$ cat src/rtl/mem_stage_ctrl.sv
// MEM-stage controller: drives a req/ack data-memory transaction from EX/MEM
// controls, stalls the pipeline while it is in flight, and holds the MEM/WB register.
module mem_stage_ctrl #(
    parameter int unsigned TIMEOUT = 255
) (
    input  logic        clk,
    input  logic        rst,
    input  logic        EX_MEM_RegWrite,
    input  logic        EX_MEM_MemtoReg,
    input  logic        EX_MEM_MemRead,
    input  logic        EX_MEM_MemWrite,
    input  logic [31:0] DataMemoryAddress,
    input  logic [31:0] DataMemoryWriteData,
    input  logic [4:0]  EX_MEM_RegisterRd,
    output logic        mem_req,
    output logic        mem_we,
    output logic [31:0] mem_addr,
    output logic [31:0] mem_wdata,
    input  logic        mem_ack,
    input  logic [31:0] mem_rdata,
    output logic        MEM_Stall,
    output logic        MEM_Misaligned,
    output logic        MEM_BusError,
    output logic        MEM_WB_RegWrite,
    output logic        MEM_WB_MemtoReg,
    output logic [31:0] MEM_WB_ReadData,
    output logic [31:0] MEM_WB_ALUResult,
    output logic [4:0]  MEM_WB_RegisterRd
);

    typedef enum logic [1:0] {
        S_IDLE,
        S_BUSY,
        S_DONE
    } state_t;

    localparam logic [7:0] LAST_CNT = 8'(TIMEOUT - 1);

    state_t      r_state;
    logic [7:0]  r_cnt;
    logic [31:0] r_rdata;
    logic        r_req;
    logic        r_we;
    logic [31:0] r_addr;
    logic [31:0] r_wdata;
    logic        r_misaligned;
    logic        r_buserr;
    logic        r_wb_regwrite;
    logic        r_wb_memtoreg;
    logic [31:0] r_wb_readdata;
    logic [31:0] r_wb_aluresult;
    logic [4:0]  r_wb_rd;

    logic        w_op;
    logic        w_aligned;
    logic        w_pass;

    assign w_op      = EX_MEM_MemRead | EX_MEM_MemWrite;
    assign w_aligned = (DataMemoryAddress[1:0] == 2'b00);
    // MEM/WB takes real instruction data only for non-memory ops in IDLE or on op completion.
    assign w_pass    = ((r_state == S_IDLE) && !w_op) || (r_state == S_DONE);

    assign MEM_Stall = ((r_state == S_IDLE) && w_op && w_aligned) || (r_state == S_BUSY);

    always_ff @(posedge clk or posedge rst) begin
        if (rst) begin
            r_state      <= S_IDLE;
            r_cnt        <= '0;
            r_rdata      <= '0;
            r_req        <= 1'b0;
            r_we         <= 1'b0;
            r_addr       <= '0;
            r_wdata      <= '0;
            r_misaligned <= 1'b0;
            r_buserr     <= 1'b0;
        end else begin
            r_misaligned <= 1'b0;
            r_buserr     <= 1'b0;
            case (r_state)
                S_IDLE: begin
                    if (w_op && !w_aligned) begin
                        r_misaligned <= 1'b1;
                    end else if (w_op) begin
                        r_state <= S_BUSY;
                        r_req   <= 1'b1;
                        r_we    <= EX_MEM_MemWrite;
                        r_addr  <= {DataMemoryAddress[31:2], 2'b00};
                        r_wdata <= DataMemoryWriteData;
                    end
                end
                S_BUSY: begin
                    r_cnt <= r_cnt + 8'd1;
                    if (mem_ack) begin
                        r_rdata <= r_we ? '0 : mem_rdata;
                        r_req   <= 1'b0;
                        r_state <= S_DONE;
                    end else if (r_cnt == LAST_CNT) begin
                        r_rdata  <= '0;
                        r_req    <= 1'b0;
                        r_buserr <= 1'b1;
                        r_state  <= S_DONE;
                    end
                end
                S_DONE: begin
                    r_cnt   <= '0;
                    r_state <= S_IDLE;
                end
                default: begin
                    r_cnt   <= '0;
                    r_req   <= 1'b0;
                    r_state <= S_IDLE;
                end
            endcase
        end
    end

    always_ff @(posedge clk or posedge rst) begin
        if (rst) begin
            r_wb_regwrite  <= 1'b0;
            r_wb_memtoreg  <= 1'b0;
            r_wb_readdata  <= '0;
            r_wb_aluresult <= '0;
            r_wb_rd        <= '0;
        end else if (w_pass) begin
            r_wb_regwrite  <= EX_MEM_RegWrite;
            r_wb_memtoreg  <= EX_MEM_MemtoReg;
            r_wb_readdata  <= (r_state == S_DONE) ? r_rdata : '0;
            r_wb_aluresult <= DataMemoryAddress;
            r_wb_rd        <= EX_MEM_RegisterRd;
        end else begin
            r_wb_regwrite  <= 1'b0;
            r_wb_memtoreg  <= 1'b0;
            r_wb_readdata  <= '0;
            r_wb_aluresult <= '0;
            r_wb_rd        <= '0;
        end
    end

    assign mem_req           = r_req;
    assign mem_we            = r_we;
    assign mem_addr          = r_addr;
    assign mem_wdata         = r_wdata;
    assign MEM_Misaligned    = r_misaligned;
    assign MEM_BusError      = r_buserr;
    assign MEM_WB_RegWrite   = r_wb_regwrite;
    assign MEM_WB_MemtoReg   = r_wb_memtoreg;
    assign MEM_WB_ReadData   = r_wb_readdata;
    assign MEM_WB_ALUResult  = r_wb_aluresult;
    assign MEM_WB_RegisterRd = r_wb_rd;

endmodule

$ cat config.mk
export PLATFORM = ihp-sg13g2
export DESIGN_NAME = mem_stage_ctrl
export DESIGN_NICKNAME = d
export VERILOG_FILES = /design/src/rtl/mem_stage_ctrl.sv
export SDC_FILE = /design/constraint.sdc
export NUM_CORES = 1
export LEC_CHECK = 0
export ABC_AREA = 1
export BUFFER_PORTS_ARGS = -buffer_cell sg13g2_buf_2
export CELL_PAD_IN_SITES_DETAIL_PLACEMENT = 1
export CELL_PAD_IN_SITES_GLOBAL_PLACEMENT = 1
export CORE_ASPECT_RATIO = 0.9
export CORE_MARGIN = 24
export CORE_UTILIZATION = 30
export CTS_CLUSTER_DIAMETER = 50
export DETAILED_ROUTE_END_ITERATION = 8
export PLACE_DENSITY_LB_ADDON = 0.1
export SLEW_MARGIN = 40
export SYNTH_ARGS = -nofsm -noshare
export SYNTH_HDL_FRONTEND = slang
export SYNTH_SLANG_ARGS = --single-unit
$ cat constraint.sdc
create_clock -name clk -period 4.85 [get_ports clk]
set_input_delay 0.97 -clock clk [delete_from_list [all_inputs] [get_ports clk]]
set_output_delay 0.97 -clock clk [all_outputs]
set_load 0.02 [all_outputs]
==> impl_metrics.py, run 1 <==
metrics = {
    "power_and_ir_drop": {
        "power_switching_mw": 0.852,
        "clkPwrFrac_pct": 33.4,
        "ir_drop_mv": 3.45,
        "pwr-share-seq_pct": 54.8,
        "p_int_mw": 3.52,
        "power_leakage_nw": 1550,
        "power_density_nw_per_um2": 270,
        "switching_share_pct": 19.5,
        "pwr-share-comb_pct": 11.8,
    },
    "critical_path": {
        "cp_slowest_stage_delay_ns": 0.19,
        "path_max_fanout": 8,
        "worstSetupEndpointType": "flop",
        "worstReg2RegEnd": "mem_wdata[21]",
        "cpMaxStageDelayCell": "buf_1",
        "arrival_ns": 2.71,
        "cp_common_cell": "buf_1",
        "r2r_cells": 10,
        "r2r-start": "r_state[1]",
        "required_ns": 5.10,
        "reg2reg_setup_slack_ns": 2.89,
        "critPathLaunchType": "input pin",
        "crit_type": "input pin to flop",
        "crit_chain": "buf_2 -> nor2_1 -> nand3b_1 -> buf_1 -> buf_1 -> buf_1 -> buf_1 -> buf_1 -> buf_1 -> buf_1 -> mux2_1",
    },
    "yosys": {
        "synth.ff_latch_count": 179,
        "synthMostInstantiatedCell": "dfrbpq_1",
        "synth_top_area_cell": "dfrbpq_1",
        "yosysSeqAreaShare_pct": 70.6,
        "syn_area_sq_um": 12400,
        "synth.distinct_cells": 22,
        "synth.yosys.warnings": 1,
        "synthFlopType": "dfrbpq_1",
        "netlist_top_cells_count": "dfrbpq_1 (179), nand2_1 (115), o21ai_1 (72)",
        "yosysTopAreaCellShare_pct": 70.6,
        "syn_avg_cell_area_sq_um": 21.6,
        "syn_inst": 575,
        "synth.area.top_cells": "dfrbpq_1 (71%), nand2_1 (6.7%), o21ai_1 (5.3%), mux2_1 (4.8%), nor2b_1 (2.9%)",
    },
    "clocking": {
        "clk_pin_slew_ns": 0.03,
        "cts_inserted_buffers": 49,
        "cts_sinks": 179,
        "cts_tree": "built",
        "clk_path_buf_depth": 3,
        "cts_root_buf": "buf_8",
        "ctsHoldBuffers": 0,
        "htree_levels": 5,
        "cts_resized": 0,
        "clkLatencyLatePin_ns": 0.37,
        "post-cts-setup-buffer-count": 0,
    },
    "drt": {
        "first_iter_violations": 164,
        "first_pass_iters": 6,
        "viasPerCell": 5.39,
        "route.metal4.wl_um": 77,
        "wirelength_um": 30200,
        "postRouteAntennaNets": 0,
        "metal3WireLength_um": 13500,
        "wl_metal2_um": 16600,
        "vias": 4946,
        "routedWlPerCell_um": 32.9,
        "drc": 0,
    },
    "timing": {
        "tns_ns": 0,
        "hold_viol": 0,
        "clock.fmax_mhz": 406,
        "finalCritPeriodShare_pct": 50.8,
        "rsz0062_at_grt": "no",
        "maxSlewViolCount": 0,
        "relSlewSlack_pct": 88.9,
        "clock_skew_ns": 0.00898,
        "setup_violations": 0,
        "worstMarginPinSlew_ns": 0.278,
        "drv_fanout": 1,
        "period_needed_ns": 2.47,
        "setup_ws_ns": 2.38,
    },
    "global_route": {
        "antenna_found_initial": 0,
        "grt_pass1_wl_um": 44500,
        "overflow": 0,
        "grt.busiest_layer": "Metal2",
        "use_metal3_pct": 10.3,
        "grt_usage_pct": 6.31,
        "grtUsagemetal4_pct": 0,
        "grt_pass1_vias": 5780,
        "grt_max_degree": 17,
        "groute.layer.metal2.usage_pct": 15.4,
    },
    "placed_design": {
        "gp_congestion": 0.579,
        "dp_hpwl_um": 24300,
        "place_inst": 855,
        "place_ws_ns": 1.99,
        "port_buffers": 245,
    },
    "min_path": {
        "min_path_cells": 1,
        "min_from": "r_rdata[14]",
        "hold_end": "MEM_WB_ReadData[14]",
        "worst_hold_path_type": "flop to flop",
    },
    "die": {
        "start_util_pct": 30.7,
        "die_w_um": 263,
        "nWellTaps": 0,
        "core_sq_um": 40500,
        "die_h_um": 241,
        "fp-row-count": 50,
        "die_area_sq_um": 63300,
        "ios": 248,
    },
    "layout": {
        "drive_gt1_share_pct": 32.8,
        "nets": 1014,
        "finalNonFillerCells": 917,
        "synthToLayoutAreaGrowth_pct": 30.5,
        "diodes": 0,
    },
    "flow_run": {
        "cap_violations": 0,
    },
    "run_status": {
        "violations": "fanout limit",
        "outcome": "finished, violations left",
    },
}
area by class of cell:
class,instances,area (sq um)
multi-input combinational,316,2900
inverter,47,259
tie,2,14.5
clock inverter,13,70.8
timing repair buffer,311,2700
sequential,179,8770
fill,2739,24200
clock buffer,49,1500
worst max-delay path: cells and delay by family:
kind | cells | cell delay, ns
buffers and inverters | 8 | 1.29
AND/OR/NAND/NOR | 2 | 0.25
multiplexers | 1 | 0.18
power groups by stage:
stage / Sequential [mW] / Combinational (mW) / Clock (mW)
final: 2.40 / 0.518 / 1.46
after global routing: 2.42 / 0.571 / 1.56
after CTS: 2.40 / 0.532 / 1.49
after detailed placement: 2.42 / 0.529 / 0
after global placement: 2.41 / 0.521 / 0
after floorplan: 2.51 / 0.210 / 0
cells in the final DEF (no fill, tap or decap):
cell type	n
nor3_1	2
nor2_2	2
mux2_1	33
buf_1	65
nand2_2	1
buf_8	33
nand2_1	115
buf_16	16
nand3b_1	1
nor3_2	1
nand3_1	2
a21oi_1	4
o21ai_1	72
dfrbpq_1	179
buf_2	246
inv_1	58
inv_2	2
nor2b_1	40
nand4_1	1
nor2_1	42
tielo	2
stage by stage:
stage	utilization (%)	cell area, sq um	power [mW]	hold WS [ns]
2_1_floorplan	-	12400	2.72	0.257
3_3_place_gp	36.2	14600	2.94	0.263
3_5_place_dp	36.2	14600	2.95	0.265
4_1_cts	40.1	16200	4.42	0.273
5_1_grt	40.1	16200	4.55	0.277
6_report	40.1	16200	4.38	0.271
kinds of logic (layout without fill, tap and decap cells):
group	count (synthesis)	count (layout)	synth area share (%)
other	1	2	0.0584
DFF	179	179	70.6
buffers and inverters	79	420	6.06
and+or+nand+nor	207	207	13.0
muxes	33	33	4.82
AOI/OAI and AO/OA	76	76	5.55
state kept, by name, summed over array words and instances (netlist names), 2 cells and up:
register / flops
MEM_WB_ALUResult: 32
MEM_WB_ReadData: 32
MEM_WB_RegisterRd: 5
mem_addr: 30
mem_wdata: 32
r_cnt: 8
r_rdata: 32
r_state: 2
worst max path at each step:
stage,startpoint,endpoint,slack [ns]
2_1_floorplan,rst,MEM_BusError,0.63
3_3_place_gp,EX_MEM_MemWrite,mem_wdata[21],2.07
3_5_place_dp,EX_MEM_MemWrite,mem_wdata[21],1.99
4_1_cts,EX_MEM_MemWrite,mem_wdata[21],2.39
5_1_grt,EX_MEM_MemWrite,mem_addr[12],2.21
6_report,EX_MEM_MemWrite,mem_wdata[21],2.38
routing by layer:
| metal | part of all wire, % | up-vias |
|---|---|---|
| Metal5 | 0 | - |
| Metal1 | - | 2630 |
| Metal2 | 55 | 2303 |
| Metal3 | 45 | 13 |
| Metal4 | 0.26 | 0 |
No activity file was read; power rests on OpenSTA's default activity.
==> inputs of run 2 (changes only) <==
--- a/config.mk
+++ b/config.mk
@@ -5,7 +5,7 @@
 export SDC_FILE = /design/constraint.sdc
 export NUM_CORES = 1
 export LEC_CHECK = 0
-export ABC_AREA = 1
+export ABC_AREA = 0
 export BUFFER_PORTS_ARGS = -buffer_cell sg13g2_buf_2
 export CELL_PAD_IN_SITES_DETAIL_PLACEMENT = 1
 export CELL_PAD_IN_SITES_GLOBAL_PLACEMENT = 1
==> constraint.sdc (replaced) <==
create_clock -name clk -period 2.53 [get_ports clk]
set_input_delay 0.506 -clock clk [delete_from_list [all_inputs] [get_ports clk]]
set_output_delay 0.506 -clock clk [all_outputs]
set_load 0.02 [all_outputs]
==> run 2 against run 1 <==
Net effect:
- the flow still finishes with violations (fanout limit)
- combinational power grew 110%
- clock skew shrank 0.0054 ns
- sequential power grew 94%
- routed wire length grew 1.5%
- first-iteration DRC count grew 18%
- sequential share of layout area increased by 0.18 points
- register-to-register slack lost 2.0 ns
- worst hold slack improved by 0.014 ns
- via count down 2.8%
- die area decreased by 1.6%
- synthesized cell count down 15%
- setup slack got worse by 1.5 ns
- critical endpoint is now MEM_Stall
==> impl_metrics.py, run 2 <==
metrics = {
    "drt": {
        "first_pass_iters": 4,
        "first_iter_violations": 193,
        "viasPerCell": 5.75,
        "postRouteAntennaNets": 0,
        "wirelength_um": 30600,
        "routedWlPerCell_um": 36.6,
        "vias": 4806,
        "drc": 0,
    },
    "critical_path": {
        "crit_chain": "buf_2 -> nor2_1 -> nor3_2 -> nand2_1 -> nand2_1 -> buf_2",
        "reg2reg_setup_slack_ns": 0.92,
        "worstSetupEndpointType": "output pin",
        "startpoint": "EX_MEM_MemWrite",
        "r2r_cells": 7,
        "cp_slowest_stage_delay_ns": 0.26,
        "cp.depth": 6,
        "cpMaxStageDelayCell": "nand2_1",
        "setup.worst_path.end": "MEM_Stall",
        "cp_num_buf_inv": 2,
        "required_ns": 2.02,
        "crit_type": "input pin to output pin",
        "path_delay_family": "simple AND/OR/NAND/NOR gates",
        "worstReg2RegEnd": "r_rdata[23]",
        "critPathLaunchType": "input pin",
        "path_max_fanout": 8,
        "r2r-start": "r_state[0]",
        "arrival_ns": 1.18,
    },
    "global_route": {
        "antenna_found_initial": 0,
        "overflow": 0,
        "grt_max_degree": 17,
        "grt_pass1_vias": 5426,
        "grt_pass1_wl_um": 45000,
        "grt_usage_pct": 6.47,
    },
    "clocking": {
        "ctsHoldBuffers": 0,
        "clk_path_buf_depth": 3,
        "htree_levels": 5,
        "cts_sinks": 179,
        "clkLatencyLatePin_ns": 0.37,
        "clk_pin_slew_ns": 0.03,
        "cts_resized": 0,
        "cts_root_buf": "buf_8",
        "cts_tree": "built",
        "cts_inserted_buffers": 49,
        "post-cts-setup-buffer-count": 0,
    },
    "run_status": {
        "outcome": "finished, violations left",
        "violations": "fanout limit",
    },
    "die": {
        "nWellTaps": 0,
        "die_w_um": 260,
        "ios": 248,
        "die_h_um": 239,
        "die_area_sq_um": 62300,
        "start_util_pct": 31.0,
        "core_sq_um": 39300,
        "fp-row-count": 49,
    },
    "layout": {
        "layout.cells.most_common_list": "buf_2 (248), dfrbpq_1 (179), and2_1 (71), mux2_1 (63), buf_1 (61)",
        "diodes": 0,
        "drive_gt1_share_pct": 36.1,
        "nets": 933,
        "synthToLayoutAreaGrowth_pct": 32.8,
        "final_area_sq_um": 16200,
        "final_common_cell": "buf_2",
    },
    "power_and_ir_drop": {
        "power_density_nw_per_um2": 529,
        "ir_drop_mv": 5.06,
        "power_leakage_nw": 1510,
        "power.total_mw": 8.55,
    },
    "timing": {
        "drv_fanout": 1,
        "setup_ws_ns": 0.841,
        "hold_ws_ns": 0.285,
        "relSlewSlack_pct": 84.1,
        "tns_ns": 0,
        "clock_skew_ns": 0.00357,
        "worstMarginPinSlew_ns": 0.400,
        "hold_viol": 0,
        "period_needed_ns": 1.69,
        "setup_violations": 0,
        "rsz0062_at_grt": "no",
        "finalCritPeriodShare_pct": 66.7,
        "maxSlewViolCount": 0,
        "clock.fmax_mhz": 592,
    },
    "placed_design": {
        "place_ws_ns": 0.672,
        "gp_congestion": 0.595,
        "port_buffers": 245,
        "dpl_cell_area_sq_um": 14600,
        "dp_hpwl_um": 24500,
    },
    "yosys": {
        "synthFlopType": "dfrbpq_1",
        "synth.yosys.warnings": 1,
        "syn_avg_cell_area_sq_um": 24.8,
        "netlist_top_cells_count": "dfrbpq_1 (179), and2_1 (71), mux2_1 (63)",
        "synth.distinct_cells": 25,
        "yosysSeqAreaShare_pct": 72.0,
        "synth.area.top_cells": "dfrbpq_1 (72%), mux2_1 (9.4%), and2_1 (5.3%), a22oi_1 (2.9%), o21ai_1 (2.5%)",
        "syn_area_sq_um": 12200,
        "yosysTopAreaCellShare_pct": 72.0,
        "synthMostInstantiatedCell": "dfrbpq_1",
        "syn_inst": 491,
        "synth.ff_latch_count": 179,
        "synth_top_area_cell": "dfrbpq_1",
    },
    "min_path": {
        "worst_hold_path_type": "flop to flop",
    },
    "flow_run": {
        "cap_violations": 0,
    },
}
[run 2: cell types whose count changed in the layout (fill, tap and decap cells not counted), sizes merged, moves of 28 or more]
| cell | previous run | this run |
|---|---|---|
| mux2 | 33 | 63 |
| nor2 | 44 | 16 |
| nand2 | 116 | 6 |
| and2 | 0 | 71 |
| nor2b | 40 | 2 |
| o21ai | 72 | 34 |
| a22oi | 0 | 32 |
[run 2: kinds of logic (layout without fill, tap and decap cells)]
kind of cell	count (synthesis)	in the layout	share of synthesized area, %
AO/OA/AOI/OAI	68	68	5.53
XOR/XNOR	8	8	0.954
buffers and inverters	66	410	4.25
flip-flops	179	179	72.0
multiplexers	63	63	9.39
other	1	2	0.0596
AND/OR/NAND/NOR	106	106	7.81
[run 2: report_power, final]
group | switching (mW) | total, mW | internal (mW)
Clock | 0.901 | 2.79 | 1.89
Sequential | 0.199 | 4.66 | 4.46
Combinational | 0.601 | 1.10 | 0.498
Total | 1.70 | 8.55 | 6.85
[run 2: worst min-delay path by stage]
stage | startpoint | end | slack (ns) | depth (start not counted)
6_report | r_rdata[25] | MEM_WB_ReadData[25] | 0.29 | 1
3_3_place_gp | r_rdata[1] | MEM_WB_ReadData[1] | 0.28 | 1
4_1_cts | EX_MEM_RegisterRd[2] | MEM_WB_RegisterRd[2] | 0.26 | 2
3_5_place_dp | r_rdata[25] | MEM_WB_ReadData[25] | 0.28 | 1
5_1_grt | EX_MEM_RegWrite | MEM_WB_RegWrite | 0.25 | 2
2_1_floorplan | r_rdata[0] | MEM_WB_ReadData[0] | 0.27 | 1
[run 2: layout make-up]
| cell class | count | area, sq um |
|---|---|---|
| Clock buffer | 49 | 1500 |
| Clock inverter | 13 | 70.8 |
| Fill cell | 2553 | 23100 |
| Inverter | 38 | 209 |
| Multi-Input combinational cell | 245 | 2880 |
| Sequential cell | 179 | 8770 |
| Tie cell | 2 | 14.5 |
| Timing Repair Buffer | 310 | 2720 |
[run 2: per-layer routing]
layer   up-vias  wire, um  global-route usage (%)
Metal1     2459         -                       -
Metal2     2308     15500                    14.7
Metal3       39     14900                    11.4
Metal4        0       191                       0
Metal5        -         0                       0
[run 2: through the flow]
step | utilization [%] | cells
global placement | 37.1 | 774
detailed placement | 37.1 | 774
global route | 41.1 | 836
floorplan | - | 492
finish | 41.1 | 836
CTS | 41.1 | 836
==> inputs of run 3 (changes only) <==
==> constraint.sdc (replaced) <==
create_clock -name clk -period 1.4 [get_ports clk]
set_input_delay 0.28 -clock clk [delete_from_list [all_inputs] [get_ports clk]]
set_output_delay 0.28 -clock clk [all_outputs]
set_load 0.02 [all_outputs]
==> run 3 against run 2 <==
Net effect:
- the run still ends with fanout limit unresolved
- critical path depth fell by 1
- sequential power rose by 81%
- global-route usage fell by 0.072 points
- clock skew rose by 0.0075 ns
- register-to-register slack got worse by 0.69 ns
- cell area rose by 1.9%
- critical path type is now flop to output pin
- highest routed layer is now Metal3
==> impl_metrics.py, run 3 (synthesized netlist as in run 2, its figures left out) <==
metrics = {
    "min_path": {
        "min_from": "EX_MEM_MemtoReg",
        "worst_hold_path_type": "input pin to flop",
        "min_path_cells": 2,
        "hold_end": "MEM_WB_MemtoReg",
    },
    "timing": {
        "finalCritPeriodShare_pct": 93.6,
        "period_needed_ns": 1.31,
        "worstMarginPinSlew_ns": 0.293,
        "relSlewSlack_pct": 88.3,
        "tns_ns": 0,
        "clock_skew_ns": 0.0110,
        "maxSlewViolCount": 0,
        "hold_viol": 0,
        "clock.fmax_mhz": 763,
        "drv_fanout": 1,
        "rsz0062_at_grt": "no",
        "setup_violations": 0,
    },
    "drt": {
        "postRouteAntennaNets": 0,
        "wirelength_um": 30400,
        "routedWlPerCell_um": 35.6,
        "drc": 0,
        "wl_metal2_um": 16400,
        "viasPerCell": 5.65,
        "first_pass_iters": 4,
        "vias": 4818,
        "route.metal4.wl_um": 0,
        "metal3WireLength_um": 14000,
        "maxUsedRoutingLayer": "Metal3",
        "first_iter_violations": 152,
    },
    "die": {
        "die_h_um": 239,
        "die_area_sq_um": 62300,
        "fp-row-count": 49,
        "start_util_pct": 31.0,
        "nWellTaps": 0,
        "ios": 248,
        "die_w_um": 260,
        "core_sq_um": 39300,
    },
    "critical_path": {
        "path_max_fanout": 7,
        "r2r_cells": 5,
        "path_delay_family": "simple AND/OR/NAND/NOR gates",
        "crit_type": "flop to output pin",
        "worstReg2RegEnd": "r_rdata[26]",
        "cp_slowest_stage_delay_ns": 0.21,
        "worstSetupEndpointType": "output pin",
        "crit_chain": "nor3_2 -> nand2_2 -> buf_4 -> nand2_1 -> buf_2",
        "arrival_ns": 1.03,
        "cpMaxStageDelayCell": "dfrbpq_2",
        "cp_num_buf_inv": 2,
        "r2r-start": "r_cnt[4]",
        "required_ns": 1.12,
        "critPathLaunchType": "flop",
        "reg2reg_setup_slack_ns": 0.23,
    },
    "power_and_ir_drop": {
        "ir_drop_mv": 11.5,
        "power.total_mw": 15.5,
        "power_density_nw_per_um2": 941,
        "power_leakage_nw": 1490,
    },
    "layout": {
        "synthToLayoutAreaGrowth_pct": 35.3,
        "final_common_cell": "buf_2",
        "drive_gt1_share_pct": 37.5,
        "nets": 950,
        "final_area_sq_um": 16500,
        "layout.cells.most_common_list": "buf_2 (252), dfrbpq_1 (178), and2_1 (71), mux2_1 (63), buf_1 (60)",
        "diodes": 0,
    },
    "clocking": {
        "cts_sinks": 179,
        "clk_path_buf_depth": 3,
        "cts_inserted_buffers": 49,
        "htree_levels": 5,
        "clk_pin_slew_ns": 0.03,
        "clkLatencyLatePin_ns": 0.38,
        "cts_tree": "built",
        "cts_root_buf": "buf_8",
    },
    "run_status": {
        "outcome": "finished, violations left",
        "violations": "fanout limit",
    },
    "placed_design": {
        "port_buffers": 245,
        "gp_congestion": 0.586,
        "dp_hpwl_um": 24400,
        "dpl_cell_area_sq_um": 14900,
    },
    "flow_run": {
        "cap_violations": 0,
    },
    "global_route": {
        "grt_pass1_wl_um": 44600,
        "overflow": 0,
        "grt_max_degree": 17,
        "grt_pass1_vias": 5540,
        "grt_usage_pct": 6.40,
        "antenna_found_initial": 0,
    },
}
run 3: changes by cell type in the layout (fill, tap and decap cells not counted), sizes merged:
cell / before / now
dlygate4sd3: 0 / 2
buf: 359 / 374
run 3: worst max path at each step:
stage	start	endpoint	slack, ns	cells after the start
after floorplan	rst	MEM_BusError	0.13	1
after global placement	EX_MEM_MemRead	mem_addr[22]	0.11	7
after detailed placement	EX_MEM_MemWrite	mem_addr[21]	0.08	7
after CTS	r_state[0]	MEM_Stall	0.01	5
after global routing	r_state[1]	MEM_Stall	0.01	5
final	r_state[1]	MEM_Stall	0.09	5
run 3: routing by layer:
metal	vias to the layer above	track usage (%)
Metal1	2509	-
Metal2	2309	15.4
Metal3	0	10.6
Metal4	0	0
Metal5	-	0
run 3: repair_timing:
action                     in CTS  in global routing
setup endpoints to repair       1                  1
pin swaps                       0                  1
resized for setup               2                  1
hold buffers                    0                  2
hold endpoints to repair        0                  2
setup buffers                   0                  1
run 3: power by group:
part / total, mW / switching (mW) / internal, mW
Sequential: 8.43 / 0.360 / 8.07
Combinational: 2.02 / 1.08 / 0.939
Clock: 5.06 / 1.64 / 3.42
run 3: layout make-up:
class / instances / area (sq um)
clock buffers: 49 / 1500
clock inverters: 13 / 70.8
fillers: 2561 / 22800
inverters: 38 / 212
multi-input cells: 245 / 2890
flip-flops and latches: 179 / 8770
tie cells: 2 / 14.5
repair buffers: 327 / 3020
run 3: per-stage QoR:
step | hold WS (ns) | setup WS [ns] | utilization (%) | instances
after global routing | 0.00158 | 0.0141 | 41.9 | 853
after detailed placement | 0.280 | 0.0817 | 37.8 | 788
after global placement | 0.276 | 0.109 | 37.8 | 788
final | 0.0562 | 0.0900 | 41.9 | 853
after CTS | 0.0299 | 0.0141 | 41.8 | 850
after floorplan | 0.266 | 0.128 | - | 492
